File: src/rtl/level_sampler_pkg.sv
// Shared definitions for the tank-level bus. The indicator-side checker uses
// the same package.
//
// Contents:
//   LS_N_LEVELS_DEF  default number of float switches (bit 0 = lowest)
//   LS_VEC_W         width the helper functions work at (zero-extended input)
//   ST_RUN/ST_FAULT  validator state encoding
//   ls_is_thermo()   1 when the vector is a legal thermometer code
//   ls_popcount()    number of set bits (3-bit result, up to 7 levels)
package level_sampler_pkg;

    localparam int LS_N_LEVELS_DEF = 6;
    localparam int LS_VEC_W        = 8;

    localparam logic [0:0] ST_RUN   = 1'b0;
    localparam logic [0:0] ST_FAULT = 1'b1;

    // Callers zero-extend to LS_VEC_W. The carry out of the top real bit lands
    // in a zero bit, so the result is the same as checking at the real width.
    function automatic logic ls_is_thermo(input logic [LS_VEC_W-1:0] v);
        return ((v & (v + LS_VEC_W'(1))) == '0);
    endfunction

    function automatic logic [2:0] ls_popcount(input logic [LS_VEC_W-1:0] v);
        logic [2:0] cnt;
        cnt = '0;
        for (int i = 0; i < LS_VEC_W - 1; i++) begin
            cnt = cnt + 3'(v[i]);
        end
        return cnt;
    endfunction

endpackage

File: src/rtl/level_sampler_bit_debouncer.sv
// One float-switch channel: a two-flop synchroniser followed by a debounce
// counter and the accepted (stable) value.
//
// Ports:
//   clk       system clock
//   rst_n     synchronous active-low reset
//   i_raw     raw switch input, asynchronous, may bounce
//   o_stable  debounced value
//
// A clean edge on i_raw reaches o_stable 2 + DEBOUNCE_CYCLES edges later.
module bit_debouncer #(
    parameter int DEBOUNCE_CYCLES = 50000,
    parameter int CNT_W           = 16
) (
    input  logic clk,
    input  logic rst_n,
    input  logic i_raw,
    output logic o_stable
);

    logic             r_meta;
    logic             r_sync;
    logic [CNT_W-1:0] r_cnt;
    logic             r_stable;
    logic             w_tc;

    assign w_tc = (r_cnt == CNT_W'(DEBOUNCE_CYCLES - 1));

    always_ff @(posedge clk) begin
        if (!rst_n) begin
            r_meta   <= 1'b0;
            r_sync   <= 1'b0;
            r_cnt    <= '0;
            r_stable <= 1'b0;
        end else begin
            r_meta <= i_raw;
            r_sync <= r_meta;
            // Any return to the stable value restarts the count, so a glitch
            // shorter than DEBOUNCE_CYCLES never gets accepted.
            if (r_sync == r_stable) begin
                r_cnt <= '0;
            end else if (w_tc) begin
                r_stable <= r_sync;
                r_cnt    <= '0;
            end else begin
                r_cnt <= r_cnt + CNT_W'(1);
            end
        end
    end

    assign o_stable = r_stable;

endmodule

File: src/rtl/level_sampler.sv
// Producer end of the tank-level bus. Debounces the float switches, checks the
// debounced vector is a thermometer code and publishes it with a count and a
// one-cycle update strobe. Flags physically impossible switch patterns.
//
// Ports:
//   clk          system clock
//   rst_n        synchronous active-low reset
//   raw_sw       raw float switches (bit 0 = lowest), asynchronous
//   levels       published thermometer level
//   level_count  set bits in levels
//   level_upd    one-cycle pulse in the cycle levels takes a new value
//   fault        high while the debounced vector is not a thermometer code
//
// state    | meaning
// ---------+--------------------------------------------------------------
// ST_RUN   | debounced vector legal; levels tracks it
// ST_FAULT | debounced vector illegal; levels/level_count frozen
module level_sampler
    import level_sampler_pkg::*;
#(
    parameter int N_LEVELS        = LS_N_LEVELS_DEF,
    parameter int DEBOUNCE_CYCLES = 50000,
    parameter int CNT_W           = 16
) (
    input  logic                clk,
    input  logic                rst_n,
    input  logic [N_LEVELS-1:0] raw_sw,
    output logic [N_LEVELS-1:0] levels,
    output logic [2:0]          level_count,
    output logic                level_upd,
    output logic                fault
);

    logic [N_LEVELS-1:0] w_stable;
    logic [LS_VEC_W-1:0] w_stable_ext;
    logic                w_legal;
    logic                w_diff;

    logic [0:0]          r_state;
    logic [N_LEVELS-1:0] r_levels;
    logic [2:0]          r_count;
    logic                r_upd;
    logic                r_fault;

    for (genvar i = 0; i < N_LEVELS; i++) begin : g_bit
        bit_debouncer #(
            .DEBOUNCE_CYCLES(DEBOUNCE_CYCLES),
            .CNT_W          (CNT_W)
        ) u_deb (
            .clk     (clk),
            .rst_n   (rst_n),
            .i_raw   (raw_sw[i]),
            .o_stable(w_stable[i])
        );
    end

    assign w_stable_ext = {{(LS_VEC_W - N_LEVELS){1'b0}}, w_stable};
    assign w_legal      = ls_is_thermo(w_stable_ext);
    assign w_diff       = (w_stable != r_levels);

    always_ff @(posedge clk) begin
        if (!rst_n) begin
            r_state  <= ST_RUN;
            r_levels <= '0;
            r_count  <= '0;
            r_upd    <= 1'b0;
            r_fault  <= 1'b0;
        end else begin
            case (r_state)
                ST_RUN: begin
                    if (!w_legal) begin
                        r_state <= ST_FAULT;
                        r_fault <= 1'b1;
                        r_upd   <= 1'b0;
                    end else if (w_diff) begin
                        r_levels <= w_stable;
                        r_count  <= ls_popcount(w_stable_ext);
                        r_upd    <= 1'b1;
                    end else begin
                        r_upd <= 1'b0;
                    end
                end
                ST_FAULT: begin
                    r_upd <= 1'b0;
                    if (w_legal) begin
                        r_state <= ST_RUN;
                        r_fault <= 1'b0;
                        // Leaving fault straight onto a new level publishes it
                        // in the same cycle.
                        if (w_diff) begin
                            r_levels <= w_stable;
                            r_count  <= ls_popcount(w_stable_ext);
                            r_upd    <= 1'b1;
                        end
                    end
                end
                default: begin
                    r_state <= ST_RUN;
                    r_upd   <= 1'b0;
                end
            endcase
        end
    end

    assign levels      = r_levels;
    assign level_count = r_count;
    assign level_upd   = r_upd;
    assign fault       = r_fault;

endmodule

File: config.mk
export PLATFORM = asap7
export DESIGN_NAME = level_sampler
export DESIGN_NICKNAME = d
export VERILOG_FILES = /design/src/rtl/level_sampler_pkg.sv /design/src/rtl/level_sampler_bit_debouncer.sv /design/src/rtl/level_sampler.sv
export SDC_FILE = /design/constraint.sdc
export NUM_CORES = 1
export LEC_CHECK = 0
export BUFFER_PORTS_ARGS = -buffer_cell BUFx4_ASAP7_75t_R
export CORE_MARGIN = 1
export CORE_UTILIZATION = 55
export CORNER = BC
export CTS_CLUSTER_SIZE = 25
export DETAILED_ROUTE_END_ITERATION = 7
export PLACE_DENSITY_LB_ADDON = 0.15
export SYNTH_ARGS = -nofsm -noshare
export SYNTH_HDL_FRONTEND = slang
export SYNTH_HIERARCHICAL = 1
export SYNTH_MINIMUM_KEEP_SIZE = 0
export SYNTH_SLANG_ARGS = --single-unit
File: constraint.sdc
# times in ps, capacitances in fF
create_clock -name clk -period 430 [get_ports clk]
set_input_delay 21.5 -clock clk [delete_from_list [all_inputs] [get_ports clk]]
set_output_delay 21.5 -clock clk [all_outputs]
set_load 5 [all_outputs]
==> metrics.log <==
INFO  metric status = finished clean
INFO  metric drtAntennaViolNets = 0
INFO  metric ys_seq_area_frac = 0.4229
INFO  metric clock.fmax = between 3000 and 4000 MHz
INFO  metric min_tclk_post_route = ~290 ps
INFO  metric grt_setup_unrepaired = false
INFO  metric clock_sink_count = 126
INFO  metric slew_violations = 0
INFO  metric detail_route.wl_per_cell = 1.609 um
INFO  metric pin_count_of_the_biggest_net_entering_global_routing = between 40 and 50
INFO  metric final_min_period_over_clock_period = 0.6791
INFO  metric syn_inst = 616
INFO  metric globalRoutem3Util = 0.1476
INFO  metric final_nets = 660
INFO  metric cp_data_arrival_time = 349 ps
INFO  metric drive_gt1_frac = 0.3505
INFO  metric finalHoldViolations = 0
INFO  metric vias_in_the_first_global_route = ~4,900
INFO  metric start_util = 0.5584
INFO  metric power-per-cell-area = between 10,000 and 15,000 mW/mm^2
INFO  metric worst_setup_end_kind = flip-flop
INFO  metric core-area = roughly 160 sq um
INFO  metric synth_area = around 87 sq um
INFO  metric placementRows = 46
INFO  metric nets_in_the_synthesized_netlist = 627
INFO  metric io-pin-count = 19
INFO  metric clock_root_buffer = BUFx4_ASAP7_75t_R
INFO  metric timing.max_cap.violations = 0
INFO  metric vertical_die_dimension = 14.57 um
INFO  metric post-route-drc-count = 0
INFO  metric critical_path.startpoint = g_bit[1].u_deb/o_stable
INFO  metric grt_pass1_wl = 2.112 mm
INFO  metric htreeDepth = 4
INFO  metric slew_headroom = 0.7915
INFO  metric synthesis_stage_register_bit_count = 126
INFO  metric vias = 5,206
INFO  metric placement.io_buffers = 18
INFO  metric cts.path.max_buffers = 2
INFO  metric clkSlewWorstSetupHoldPaths = ~11 ps
INFO  metric type_of_the_tightest_min_delay_check = in -> reg
INFO  metric placement.setup.worst_slack = 136.4 ps
INFO  metric sequence_of_cells_on_the_critical_path = INVx1 -> FAx1 -> FAx1 -> AND2x2 -> FAx1 -> NOR2x1 -> OA211x2 -> AO21x2
INFO  metric setup_failing_eps_final = 0
INFO  metric die_area = 212.2 sq um
INFO  metric largest_fanout_of_any_net_on_the_critical_path = 6
INFO  metric worst_path_largest_cell_delay = 55 ps
INFO  metric max-vdd-ir-drop = approximately 0.0033 V
INFO  metric pin_slew_with_the_least_headroom_to_its_limit = 66.71 ps
INFO  metric required = 487 ps
INFO  metric grt_overflow_total = 0
INFO  metric p_leak = between 60 and 70 nW
INFO  metric drt-total-wl = 1.213 mm
INFO  metric worst-r2r-setup-slack = around 140 ps
INFO  metric crit_path_end = level_count[1]
INFO  metric destination_of_the_worst_register_to_register_timing_path = level_count[1]
INFO  metric synth.lib_cells_used.distinct = 32
INFO  metric via_per_inst = 6.905
INFO  metric timing.critical_path.slowest_stage_cell = FAx1_ASAP7_75t_R
INFO  metric grt_m4_usage = 0.03141
INFO  metric place.gp.congestion = between 0.5 and 0.6
INFO  metric drt-pass1-iter-count = 6
INFO  metric dp.final_hpwl = approximately 850 um
INFO  metric crit_path_start_kind = flip-flop
INFO  metric groute.usage.overall = 0.07471
INFO  metric worst_slack = roughly 140 ps
INFO  metric syn-mean-instance-area = around 0.14 sq um
INFO  metric count_of_instances_resized_after_the_clock_tree_is_built = 0
INFO  metric tritoncts = built
INFO  metric crit_type = reg -> reg
INFO  metric ys_warnings = 38
INFO  metric antenna_cells = 0
INFO  metric fp.dieW = about 15 um
INFO  metric grtUsagem2 = 0.1684
INFO  metric share_of_the_core_filled_with_cells = 0.6181
INFO  metric fin_setup_tns = 0 ps
INFO  metric reg2regPathDepth = 8
INFO  metric finClkSkew = 4.578 ps
INFO  metric drt_iter0_markers = roughly 150
INFO  metric tritoncts.num_buffers = 17
INFO  metric area.growth.synth_to_final = 10.69%
INFO  metric grt_most_used_layer = M2
INFO  metric design_power_total = a little over 1 mW
INFO  metric timing.rr.start = g_bit[1].u_deb/o_stable
INFO  metric path_common_cell = FAx1_ASAP7_75t_R
INFO  metric clock_latency = 62 ps
-- cell usage in the layout, fill, tap and decap left out, drive strengths merged, types with 18 or more instances in the layout --
cell / n
OR5: 18
XOR2: 25
BUF: 64
OR3: 44
XNOR2: 18
NAND2: 32
OR4: 38
AND3: 54
OA211: 20
AND2: 70
OAI21: 38
DFFHQN: 126
INV: 65
-- sequential cells by signal (all words and copies together) (netlist names) --
name,flops
g_bit.u_deb/r_cnt,96
r_state,1
level_upd,1
g_bit.u_deb/r_sync,6
levels,6
g_bit.u_deb/o_stable,6
level_count,3
g_bit.u_deb/r_meta,6
fault,1
-- report_power, final --
group	switching, mW	internal (mW)
clock	0.187	0.372
sequential	0.00190	0.445
combinational	0.00806	0.0103
-- kinds of logic (layout without fill, tap and decap cells) --
logic type,Yosys count,after routing,synth area share
compound gates,81,81,0.1123
xor+xnor,43,43,0.08105
fa+ha+maj,3,3,0.007048
buf+inv,83,129,0.06041
flops,126,126,0.4229
simple gates,280,280,0.3163
-- worst min-delay path by stage --
stage / from / endpoint / slack [ps] / cells after the start
finish: rst_n / g_bit[4].u_deb/r_sync / 3 / 2
global route: rst_n / g_bit[4].u_deb/r_sync / 0.1 / 2
CTS: raw_sw[3] / g_bit[3].u_deb/r_meta / 0.3 / 4
detailed placement: raw_sw[2] / g_bit[2].u_deb/r_meta / 41 / 2
global placement: raw_sw[2] / g_bit[2].u_deb/r_meta / 41 / 2
floorplan: raw_sw[0] / g_bit[0].u_deb/r_meta / 24 / 1
-- area by class of cell --
cell class                 instances  area (sq um)
inverter                          61         2.683
clock inverter                     4        0.3499
fill                             800         59.43
tap                               92         2.683
multi-input combinational        407         44.89
clock buffer                      28         5.672
timing repair buffer              36         3.149
sequential                       126         36.74
-- metrics by stage --
step	instance area (sq um)	hold WS, ps	std cells
finish	96.17	2.651	754
global route	96.17	0.1228	754
CTS	95.95	0.3033	751
detailed placement	88.84	41.08	704
global placement	88.84	41.07	704
floorplan	86.88	23.65	616
-- worst max-delay path, delay by kind of cell (launching register included) --
kind,cells,cell delay (ps)
AND/OR/NAND/NOR,2,37
flip-flops,1,39
buffers and inverters,1,27
AO/OA/AOI/OAI,2,46
adder cells (fa/ha/maj),3,139
-- synthesized netlist by cell type, drive strengths merged --
| master | n | share of area |
|---|---|---|
| OA21 | 1 | 0.0012 |
| AOI22 | 1 | 0.0017 |
| OAI21 | 38 | 0.051 |
| OA211 | 20 | 0.027 |
| FA | 3 | 0.0070 |
| OR5 | 18 | 0.024 |
| AO21 | 15 | 0.016 |
| OR2 | 6 | 0.0060 |
| NOR3 | 12 | 0.022 |
| NOR2 | 3 | 0.0030 |
| DFFHQN | 126 | 0.42 |
| NAND2 | 32 | 0.032 |
| XOR2 | 25 | 0.046 |
| BUF | 22 | 0.030 |
| AND3 | 54 | 0.056 |
| AND5 | 1 | 0.0013 |
| AND2 | 70 | 0.079 |
| OR3 | 44 | 0.044 |
| XNOR2 | 18 | 0.035 |
| OA31 | 6 | 0.015 |
| AND4 | 2 | 0.0023 |
| INV | 61 | 0.031 |
| OR4 | 38 | 0.046 |
-- per-layer routing --
metal	wire, um	vias up
M1	-	2177
M2	516	2849
M3	600	153
M4	75	27
M5	21	0
M6	0	0
M7	0	-
-- what timing repair did --
| item | CTS | global route |
|---|---|---|
| endpoints found under the hold margin | 6 | 3 |
| setup buffers | 0 | 0 |
| hold buffers | 15 | 3 |
Note: power is estimated with default switching activity, not from simulation.
